--- src/rtl/clock_tick_gen.sv ---
// clock_tick_gen: CLOCK_50 divider to a 50%-duty clk_slow plus tick, with run/pause
// and debounced single-step; define TICK_GEN_STEP_EN to build the step path.

module clock_tick_gen #(
    parameter int CLK_HZ          = 50_000_000,
    parameter int TICK_HZ         = 1,
    parameter int DEBOUNCE_CYCLES = 500_000
) (
    input  logic CLOCK_50,
    input  logic reset,
    input  logic run,
    input  logic step_n,
    output logic clk_slow,
    output logic tick,
    output logic running
);

    localparam int HALF = CLK_HZ / (2 * TICK_HZ);
    localparam int CW   = (HALF > 1) ? $clog2(HALF) : 1;
    localparam logic [CW-1:0] CNT_LAST = CW'(HALF - 1);
    localparam logic [CW-1:0] CNT_ONE  = CW'(1);

    typedef enum logic [1:0] {
        PAUSE = 2'd0,
        RUN   = 2'd1,
        STEP  = 2'd2
    } state_t;

    state_t        state_q, state_d;
    logic [CW-1:0] cnt_q, cnt_d;
    logic          clk_q, clk_d;
    logic          tick_q, tick_d;
    logic          run_meta_q, run_meta_d;
    logic          run_sync_q, run_sync_d;
    logic          press;
    logic          wrap;

    always_comb begin
        run_meta_d = run;
        run_sync_d = run_meta_q;
    end

    always_ff @(posedge CLOCK_50) begin
        if (reset) begin
            run_meta_q <= 1'b0;
            run_sync_q <= 1'b0;
        end else begin
            run_meta_q <= run_meta_d;
            run_sync_q <= run_sync_d;
        end
    end

`ifdef TICK_GEN_STEP_EN
    localparam int DW = (DEBOUNCE_CYCLES > 1) ? $clog2(DEBOUNCE_CYCLES) : 1;
    localparam logic [DW-1:0] DB_LAST = DW'(DEBOUNCE_CYCLES - 1);
    localparam logic [DW-1:0] DB_ONE  = DW'(1);

    logic          step_meta_q, step_meta_d;
    logic          step_sync_q, step_sync_d;
    logic          db_level_q, db_level_d;
    logic [DW-1:0] db_cnt_q, db_cnt_d;

    // Level follows the synced key only after it has disagreed for DEBOUNCE_CYCLES cycles.
    always_comb begin
        step_meta_d = step_n;
        step_sync_d = step_meta_q;
        db_level_d  = db_level_q;
        db_cnt_d    = '0;
        if (step_sync_q != db_level_q) begin
            if (db_cnt_q == DB_LAST) begin
                db_level_d = step_sync_q;
            end else begin
                db_cnt_d = db_cnt_q + DB_ONE;
            end
        end
        press = db_level_q & ~db_level_d;
    end

    always_ff @(posedge CLOCK_50) begin
        if (reset) begin
            step_meta_q <= 1'b1;
            step_sync_q <= 1'b1;
            db_level_q  <= 1'b1;
            db_cnt_q    <= '0;
        end else begin
            step_meta_q <= step_meta_d;
            step_sync_q <= step_sync_d;
            db_level_q  <= db_level_d;
            db_cnt_q    <= db_cnt_d;
        end
    end
`else
    logic unused_step_n;

    assign unused_step_n = step_n;
    assign press         = 1'b0;
`endif

    assign wrap = (cnt_q == CNT_LAST);

    always_comb begin
        state_d = state_q;
        cnt_d   = cnt_q;
        clk_d   = clk_q;
        tick_d  = 1'b0;
        case (state_q)
            PAUSE: begin
                cnt_d = '0;
                clk_d = 1'b0;
                if (run_sync_q) begin
                    state_d = RUN;
                end else if (press) begin
                    state_d = STEP;
                    clk_d   = 1'b1;
                    tick_d  = 1'b1;
                end
            end
            RUN: begin
                // A low phase may be cut short; a high phase always runs to its wrap.
                if (!run_sync_q && !clk_q) begin
                    state_d = PAUSE;
                    cnt_d   = '0;
                end else if (wrap) begin
                    cnt_d  = '0;
                    clk_d  = ~clk_q;
                    tick_d = ~clk_q;
                    if (!run_sync_q) begin
                        state_d = PAUSE;
                    end
                end else begin
                    cnt_d = cnt_q + CNT_ONE;
                end
            end
            STEP: begin
                if (wrap) begin
                    state_d = PAUSE;
                    cnt_d   = '0;
                    clk_d   = 1'b0;
                end else begin
                    cnt_d = cnt_q + CNT_ONE;
                end
            end
            default: begin
                state_d = PAUSE;
                cnt_d   = '0;
                clk_d   = 1'b0;
            end
        endcase
    end

    always_ff @(posedge CLOCK_50) begin
        if (reset) begin
            state_q <= PAUSE;
            cnt_q   <= '0;
            clk_q   <= 1'b0;
            tick_q  <= 1'b0;
        end else begin
            state_q <= state_d;
            cnt_q   <= cnt_d;
            clk_q   <= clk_d;
            tick_q  <= tick_d;
        end
    end

    assign clk_slow = clk_q;
    assign tick     = tick_q;
    assign running  = (state_q == RUN);

endmodule

--- config.mk ---
export PLATFORM = asap7
export DESIGN_NAME = clock_tick_gen
export DESIGN_NICKNAME = d
export VERILOG_FILES = /design/src/rtl/clock_tick_gen.sv
export SDC_FILE = /design/constraint.sdc
export NUM_CORES = 1
export LEC_CHECK = 0
export BUFFER_PORTS_ARGS = -buffer_cell BUFx2_ASAP7_75t_R
export CORE_MARGIN = 1.5
export CORE_UTILIZATION = 50
export CORNER = TC
export DETAILED_ROUTE_END_ITERATION = 12
export GPL_ROUTABILITY_DRIVEN = 1
export PLACE_DENSITY = 0.79
export RECOVER_POWER = 100
export SYNTH_ARGS = -nofsm -noshare
export SYNTH_HDL_FRONTEND = slang
export SYNTH_SLANG_ARGS = --single-unit
--- constraint.sdc ---
# times in ps, capacitances in fF
create_clock -name CLOCK_50 -period 320 [get_ports CLOCK_50]
set_input_delay 16 -clock CLOCK_50 [delete_from_list [all_inputs] [get_ports CLOCK_50]]
set_output_delay 16 -clock CLOCK_50 [all_outputs]
set_load 2 [all_outputs]
==> results of run 1 <==
[metal layers]
| layer | vias up | GRT usage [%] | wire length [microns] |
|---|---|---|---|
| M1 | 516 | - | - |
| M2 | 640 | 9.28 | 113 |
| M3 | 50 | 9.33 | 136 |
| M4 | 17 | 2.11 | 18 |
| M5 | 0 | 2.08 | 13 |
| M6 | 0 | 0 | 0 |
| M7 | - | 0 | 0 |
[critical path: stages, from the launching register on]
cell and delay [ps]:
DFFHQNx1 58, OR5x1 62, BUFx2 32, OR3x1 40
OR3x1 42, XOR2x2 38, AND2x2 19
[flip-flops by register name (all words and copies together) (netlist names)]
name        flops
clk_slow        1
cnt_q          25
run_meta_q      1
run_sync_q      1
state_q         1
tick            1
[kinds of logic (layout without fill, tap and decap cells)]
group | Yosys count | count (layout) | synth area share [%]
DFF | 30 | 30 | 47.4
AOI/OAI and AO/OA | 11 | 11 | 7.03
buffers and inverters | 15 | 41 | 4.50
xor gates and xnor gates | 4 | 4 | 3.48
and+or+nand+nor | 75 | 75 | 37.6
[synth_stat cells, drive strengths merged]
cell type	n	area [sq um]
OR5	3	0.350
AO21	1	0.0875
XOR2	3	0.481
OR3	8	0.700
OA21	1	0.102
DFFHQN	30	8.75
NOR3	1	0.160
NAND2	14	1.22
AND3	20	1.78
XNOR2	1	0.160
NOR2	3	0.262
OR2	8	0.700
BUF	5	0.394
OR4	8	0.816
AOI211	1	0.175
OA211	2	0.233
AND2	6	0.525
OAI21	6	0.700
AND4	3	0.306
INV	10	0.437
AND5	1	0.117
[worst min path at each step]
stage	endpoint	startpoint	slack [ps]
2_1_floorplan	run_sync_q	reset	11
3_3_place_gp	run_sync_q	reset	32
3_5_place_dp	run_sync_q	reset	33
4_1_cts	run_sync_q	reset	5
5_1_grt	run_sync_q	reset	5
6_report	run_sync_q	reset	6
[cells in the final DEF, fill, tap and decap left out]
cell type	count
DFFHQNx1	30
BUFx2	19
AND3x1	18
NAND2x1	14
INVx1	10
BUFx3	10
OR3x1	8
OR4x1	8
OR2x2	8
OAI21x1	6
AND2x2	6
NOR2x1	3
AND4x1	3
OR5x1	3
XOR2x2	3
OA211x2	2
AND3x2	2
AND5x1	1
NOR3x1	1
AOI211x1	1
XNOR2x2	1
OA21x2	1
AO21x1	1
BUFx10	1
BUFx4f	1
[cell type report]
type,instances,area (sq um),share of cell area (%)
well taps,44,1.28,5.85
clock buffers,8,0.758,3.46
multi-input cells,90,8.88,40.5
repair buffers,23,1.82,8.31
flip-flops and latches,30,8.75,39.9
inverters,10,0.437,1.99
[what timing repair did]
action,4_1_cts,5_1_grt
setup endpoints to repair,0,0
hold endpoints to repair,5,0
hold buffers,4,0
[power by group through the flow]
stage | registers (W) | logic [W] | clock network (W)
floorplan | 0.000116 | 0.000000983 | 0
finish | 0.000111 | 0.00000263 | 0.0000759
global route | 0.000111 | 0.00000277 | 0.0000794
global placement | 0.000116 | 0.00000179 | 0
detailed placement | 0.000116 | 0.00000182 | 0
CTS | 0.000111 | 0.00000264 | 0.0000761
[stage by stage]
| stage | power, W | hold slack [ps] |
|---|---|---|
| after detailed placement | 0.000117 | 32.9 |
| final | 0.000189 | 6.41 |
| after CTS | 0.000189 | 5.02 |
| after floorplan | 0.000117 | 11.5 |
| after global routing | 0.000193 | 5.30 |
| after global placement | 0.000117 | 32.3 |
==> flow_summary.toml, run 1 <==
[timing]
finalCritPeriodShare_pct = 95.0
finalSetupViolCount = 0
finalMaxSlewViolations = 0
min_period_ps = 304
setup_slack_ps = 16.1
finalHoldViolCount = 0
rsz0062_at_grt = "false"
fmax_mhz = 3290
clock-skew-final_ps = 4.62
tightestPinTransition_ps = 56.9
fin_tns_setup_ps = 0
slew_headroom_pct = 82.2

[logic_synthesis]
ys_seq_elements = 30
syn-num-nets = 139
ys_types = 23
syn_area_sq_um = 18.5
synthCells = 135
seq_area_frac_synth_pct = 47.4
synth.avg_cell_area_sq_um = 0.137
yosys_warnings = 1

[cts]
max-clock-path-buffers = 2
cts_max_level = 2
clkSlewWorstSetupHoldPaths_ps = 30
numCtsBuffers = 5
root_buffer = "BUFx2"
cts-resized-gates = 0
numClockSinks = 30
tritoncts = "built"
insertion_delay_ps = 50
postCtsSetupBuffers = 0

[finish]
fin_area_sq_um = 21.9
final_nets = 164
area_growth_pct = 18.8
diodes = 0
drive_gt1_share_pct = 33.5
fillers = 187
final_util_pct = 61.0
fin_cells = 205

[power]
seq_power_share_pct = 58.5
p_int_w = 0.000150
p_sw_share_pct = 21.0
p_comb_share_pct = 1.4
p_clk_share_pct = 40.1
power.density_nw_per_um2 = 8630
ir_worst_vdd_mv = 2.25
p_leak_nw = 20.3
switchingPower_w = 0.0000397

[routing]
ant_nets = 0
firstDrtPassIters = 2
drc = 0
num_vias = 1223
viasPerCell = 5.97
initialDrtViolationCount = 13
wire_per_inst_microns = 1.38
routed_wl_microns = 282

[worst_setup_path]
cp_max_fo = 4
worstRegToRegCells = 6
crit_start = "cnt_q[1]"
crit_type = "register to register"
cp-start-kind = "register"
r2r_end = "cnt_q[9]"
reg2reg_slack_ps = 16
cp_data_required_time_ps = 359
setup.worst_path.end_class = "register"
reg2reg_from = "cnt_q[1]"
endpoint = "cnt_q[9]"
crit_arrival_ps = 343

[place]
post-place-ws_ps = 18.8
dp_cells = 193
numPortBuffers = 5
dpl-instance-area_sq_um = 21.0
gp_congestion = 0.508
dpl.hpwl_microns = 208

[hold_path]
whs_path_depth = 4
hold_path.class = "primary input to register"

[floorplanning]
die_w_microns = 9.08
ios = 7
core.rowCount = 22
core_area_sq_um = 35.9
dieArea_sq_um = 82.4
initial_core_util_pct = 51.4
dieHeight_microns = 9.08

[global_routing]
grt_pass1_wl_microns = 480
grtUsageTotal_pct = 4.67
grt_pass1_vias = 1190
overflow = 0
grt_max_degree = 15

[job]
maxCapViolCount = 0

[status]
outcome = "finished, final reports clean"
Note: power is estimated with default switching activity, not from simulation.
==> inputs of run 2 (changes only) <==
--- a/config.mk
+++ b/config.mk
@@ -11,7 +11,7 @@
 export CORNER = TC
 export DETAILED_ROUTE_END_ITERATION = 12
 export GPL_ROUTABILITY_DRIVEN = 1
-export PLACE_DENSITY = 0.79
+export PLACE_DENSITY = 0.72
 export RECOVER_POWER = 100
 export SYNTH_ARGS = -nofsm -noshare
 export SYNTH_HDL_FRONTEND = slang
==> flow_summary.toml, run 2 (synthesized netlist as in run 1, its figures left out) <==
[finish]
drive_gt1_share_pct = 34.2
final_nets = 164
fillers = 191
fin_cells = 205
largest_reg_flops = 25
final_common_cell = "DFFHQNx1"
regMostFlops = "cnt_q"
area_growth_pct = 18.7
diodes = 0
final_cell_mix = "DFFHQNx1, AND3x1, BUFx2, NAND2x1, BUFx3"
fin_area_sq_um = 21.9

[cts]
root_buffer = "BUFx2"
numClockSinks = 30
clkSlewWorstSetupHoldPaths_ps = 30
tritoncts = "built"
max-clock-path-buffers = 2
cts_max_level = 2
numCtsBuffers = 5
insertion_delay_ps = 50

[timing]
clock-skew-final_ps = 4.97
finalCritPeriodShare_pct = 97.7
finalMaxSlewViolations = 0
min_period_ps = 313
fin_tns_setup_ps = 0
fmax_mhz = 3200
slew_headroom_pct = 81.9
tightestPinTransition_ps = 57.9
rsz0062_at_grt = "false"
finalHoldViolCount = 0
finalSetupViolCount = 0

[power]
total_power_w = 0.000184
power.density_nw_per_um2 = 8400
p_leak_nw = 20.3
ir_worst_vdd_mv = 2.44

[place]
dpl-instance-area_sq_um = 20.9
dpl.hpwl_microns = 205
dp_cells = 192
gp_congestion = 0.468
numPortBuffers = 5

[status]
outcome = "finished, final reports clean"

[routing]
viasPerCell = 5.98
ant_nets = 0
firstDrtPassIters = 2
routed_wl_microns = 280
dr_wl_m4_microns = 17
m2_length_microns = 114
initialDrtViolationCount = 53
wire_per_inst_microns = 1.37
num_vias = 1226
wl_m3_microns = 140
drc = 0

[worst_setup_path]
reg2reg_slack_ps = 7
crit_arrival_ps = 351
reg2reg_from = "cnt_q[2]"
cpMaxStageDelayCell = "OR5x2"
crit_start = "cnt_q[2]"
setup.worst_path.end_class = "register"
cp_data_required_time_ps = 358
cp_max_fo = 7
crit_family = "simple AND/OR/NAND/NOR gates"
worstRegToRegCells = 5
cp-start-kind = "register"
worstPathCellList = "OR5x2, OR5x1, OR5x1, OAI21x1, AND3x2"
crit_type = "register to register"
cp_common_cell = "OR5x1"
max_stage_delay_ps = 73
r2r_end = "cnt_q[21]"
critPathBufInv = 0

[global_routing]
overflow = 0
grtUsageTotal_pct = 4.76
grt_pass1_wl_microns = 490
grt_max_degree = 13
grt_pass1_vias = 1213

[hold_path]
whs_path_depth = 4
worst_hold_path.endpoint = "run_sync_q"
hp-start = "reset"
hold_path.class = "primary input to register"

[floorplanning]
dieHeight_microns = 9.08
core.rowCount = 22
die_w_microns = 9.08
ios = 7
initial_core_util_pct = 51.4
core_area_sq_um = 35.9
dieArea_sq_um = 82.4

[job]
maxCapViolCount = 0
## run 2: changes by cell type in the layout (fill, tap and decap cells not counted)
| cell | before | now |
|---|---|---|
| OR5x2 | 0 | 1 |
| BUFx3 | 10 | 11 |
| BUFx10 | 1 | 0 |
| BUFx2 | 19 | 17 |
| BUFx4f | 1 | 3 |
| OR5x1 | 3 | 2 |
## run 2: metrics by stage
step	setup WS, ps	utilization, %	hold WS, ps
after CTS	3.70	60.9	2.57
after floorplan	0.384	-	11.5
after global placement	11.8	58.1	32.0
after global routing	0.846	61.0	1.67
final	7.31	61.0	5.80
after detailed placement	4.86	58.1	32.3
## run 2: cell type report
type | count | area, sq um | share of cell area (%)
Clock buffer | 8 | 0.714 | 3.26
Tap cell | 44 | 1.28 | 5.85
Timing Repair Buffer | 23 | 1.84 | 8.38
Sequential cell | 30 | 8.75 | 39.9
Multi-Input combinational cell | 90 | 8.89 | 40.6
Inverter | 10 | 0.437 | 2.00
## run 2: power breakdown
group / total [W] / internal [W] / switching, W
Sequential: 0.000111 / 0.000110 / 0.000000253
Combinational: 0.00000262 / 0.00000148 / 0.00000113
Clock: 0.0000706 / 0.0000329 / 0.0000378
Total: 0.000184 / 0.000145 / 0.0000392
## run 2: timing repair
action,CTS,global route
endpoints found under the setup margin,0,3
setup buffers,0,1
hold buffers,4,0
endpoints found under the hold margin,5,0
gates resized for setup,0,1
## run 2: how the worst max path moves through the flow
stage | slack, ps | end | cells past startpoint
6_report | 7 | cnt_q[21] | 5
4_1_cts | 4 | cnt_q[21] | 5
2_1_floorplan | 0.4 | cnt_q[21] | 7
5_1_grt | 0.8 | cnt_q[17] | 5
3_5_place_dp | 5 | cnt_q[21] | 5
3_3_place_gp | 12 | cnt_q[21] | 5
## run 2: worst reg2reg max path, delay by kind of cell (launching register included)
kind            cells  stage delay, ps
flops               1              58
compound gates      1              19
simple gates        4             225
## run 2: routing by layer
layer / GRT usage [%] / up-vias / part of all wire (%)
M7: 0 / - / 0
M6: 0 / 0 / 0
M5: 1.71 / 0 / 2.9
M4: 2.21 / 10 / 6.1
M3: 9.41 / 42 / 50
M2: 9.88 / 658 / 41
M1: - / 516 / -
==> inputs of run 3 (changes only) <==
--- a/config.mk
+++ b/config.mk
@@ -6,12 +6,14 @@
 export NUM_CORES = 1
 export LEC_CHECK = 0
 export BUFFER_PORTS_ARGS = -buffer_cell BUFx2_ASAP7_75t_R
+export CELL_PAD_IN_SITES_DETAIL_PLACEMENT = 1
+export CELL_PAD_IN_SITES_GLOBAL_PLACEMENT = 2
 export CORE_MARGIN = 1.5
-export CORE_UTILIZATION = 50
+export CORE_UTILIZATION = 36
 export CORNER = TC
 export DETAILED_ROUTE_END_ITERATION = 12
 export GPL_ROUTABILITY_DRIVEN = 1
-export PLACE_DENSITY = 0.72
+export PLACE_DENSITY_LB_ADDON = 0.1
 export RECOVER_POWER = 100
 export SYNTH_ARGS = -nofsm -noshare
 export SYNTH_HDL_FRONTEND = slang
==> flow_summary.toml, run 3 (synthesized netlist as in run 1, its figures left out) <==
[hold_path]
hold_path.class = "primary input to register"
whs_path_depth = 4
worst_hold_path.endpoint = "run_sync_q"
hp-start = "reset"

[finish]
final_common_cell = "DFFHQNx1"
diodes = 0
largest_reg_flops = 25
area_growth_pct = 23.3
final_nets = 169
regMostFlops = "cnt_q"
final_util_pct = 45.5
fillers = 319
final_cell_mix = "DFFHQNx1, AND3x1, BUFx3, NAND2x1, BUFx2"
drive_gt1_share_pct = 36.4

[routing]
viasPerCell = 5.65
routed_wl_microns = 311
ant_nets = 0
firstDrtPassIters = 2
num_vias = 1226
wire_per_inst_microns = 1.43
dr_wl_m4_microns = 12
drc = 0
m2_length_microns = 132
initialDrtViolationCount = 33
wl_m3_microns = 157

[floorplanning]
dieArea_sq_um = 103
initial_core_util_pct = 36.9
core_area_sq_um = 50.0
dieHeight_microns = 10.2
die_w_microns = 10.2
ios = 7
core.rowCount = 26

[cts]
tritoncts = "built"
cts_max_level = 2
numClockSinks = 30
numCtsBuffers = 5
insertion_delay_ps = 50
max-clock-path-buffers = 2
clkSlewWorstSetupHoldPaths_ps = 29
root_buffer = "BUFx2"

[global_routing]
overflow = 0
grt_max_degree = 15
grt_pass1_vias = 1319
grtUsageTotal_pct = 4.22
grt_pass1_wl_microns = 544

[timing]
min_period_ps = 310
finalHoldViolCount = 0
slew_headroom_pct = 81.6
fin_tns_setup_ps = 0
hold_ws_ps = 5.33
rsz0062_at_grt = "false"
finalMaxSlewViolations = 0
fmax_mhz = 3220
finalCritPeriodShare_pct = 97.0
tightestPinTransition_ps = 59.0
clock-skew-final_ps = 4.13
finalSetupViolCount = 0

[power]
power.density_nw_per_um2 = 8460
p_leak_nw = 22.1
ir_worst_vdd_mv = 1.31

[worst_setup_path]
cp_max_fo = 5
cp-start-kind = "register"
r2r_end = "cnt_q[16]"
crit_arrival_ps = 349
cp_data_required_time_ps = 358
reg2reg_from = "cnt_q[3]"
crit_type = "register to register"
reg2reg_slack_ps = 10
setup.worst_path.end_class = "register"
worstRegToRegCells = 6

[place]
gp_congestion = 0.509
numPortBuffers = 5
dpl.hpwl_microns = 227

[job]
maxCapViolCount = 0

[status]
outcome = "finished, final reports clean"
-- run 3: changes by cell type in the layout (fill, tap and decap cells not counted), sizes merged --
| cell | before | now |
|---|---|---|
| BUF | 31 | 35 |
-- run 3: area by class of cell --
cell class,count,area [sq um],area share [%]
Clock buffer,7,0.773,3.40
Tap cell,52,1.52,6.66
Sequential cell,30,8.75,38.4
Inverter,10,0.437,1.92
Multi-Input combinational cell,90,8.91,39.1
Timing Repair Buffer,28,2.38,10.4
-- run 3: repair_timing --
item | 4_1_cts | 5_1_grt
setup buffers | 0 | 3
endpoints found under the setup margin | 1 | 1
hold buffers | 4 | 0
pin swaps | 0 | 2
gates resized for setup | 1 | 0
hold endpoints to repair | 5 | 0
-- run 3: per-stage QoR --
stage	instances	power [W]	worst slack, ps	area [sq um]
floorplan	135	0.000117	0.384	18.5
global placement	203	0.000117	4.30	21.4
detailed placement	203	0.000117	1.11	21.4
CTS	214	0.000194	2.71	22.4
global route	217	0.000198	0.243	22.8
finish	217	0.000192	9.55	22.8
-- run 3: how the worst max path moves through the flow --
stage / startpoint / end / slack [ps] / depth (start not counted)
detailed placement: cnt_q[2] / cnt_q[16] / 1 / 6
CTS: cnt_q[2] / cnt_q[16] / 3 / 6
floorplan: cnt_q[0] / cnt_q[21] / 0.4 / 7
finish: cnt_q[3] / cnt_q[16] / 10 / 6
global route: cnt_q[3] / cnt_q[16] / 0.2 / 6
global placement: cnt_q[2] / cnt_q[16] / 4 / 6
-- run 3: metal layers --
metal	global-route usage (%)	part of all wire, %
M3	8.32	50
M6	0	0
M7	0	0
M4	1.72	3.9
M2	8.74	42
M5	1.83	2.9
-- run 3: power by group --
| part | internal, W | total (W) | switching, W |
|---|---|---|---|
| logic | 0.00000149 | 0.00000263 | 0.00000112 |
| registers | 0.000110 | 0.000111 | 0.000000287 |
| clock network | 0.0000419 | 0.0000791 | 0.0000371 |
| total | 0.000154 | 0.000192 | 0.0000385 |
-- run 3: worst max-delay path, cell delays in order (launching register included) --
cell	delay, ps
DFFHQNx1	57
OR5x2	67
OR5x1	61
BUFx3	29
OR4x1	44
NAND2x1	13
AND3x1	26
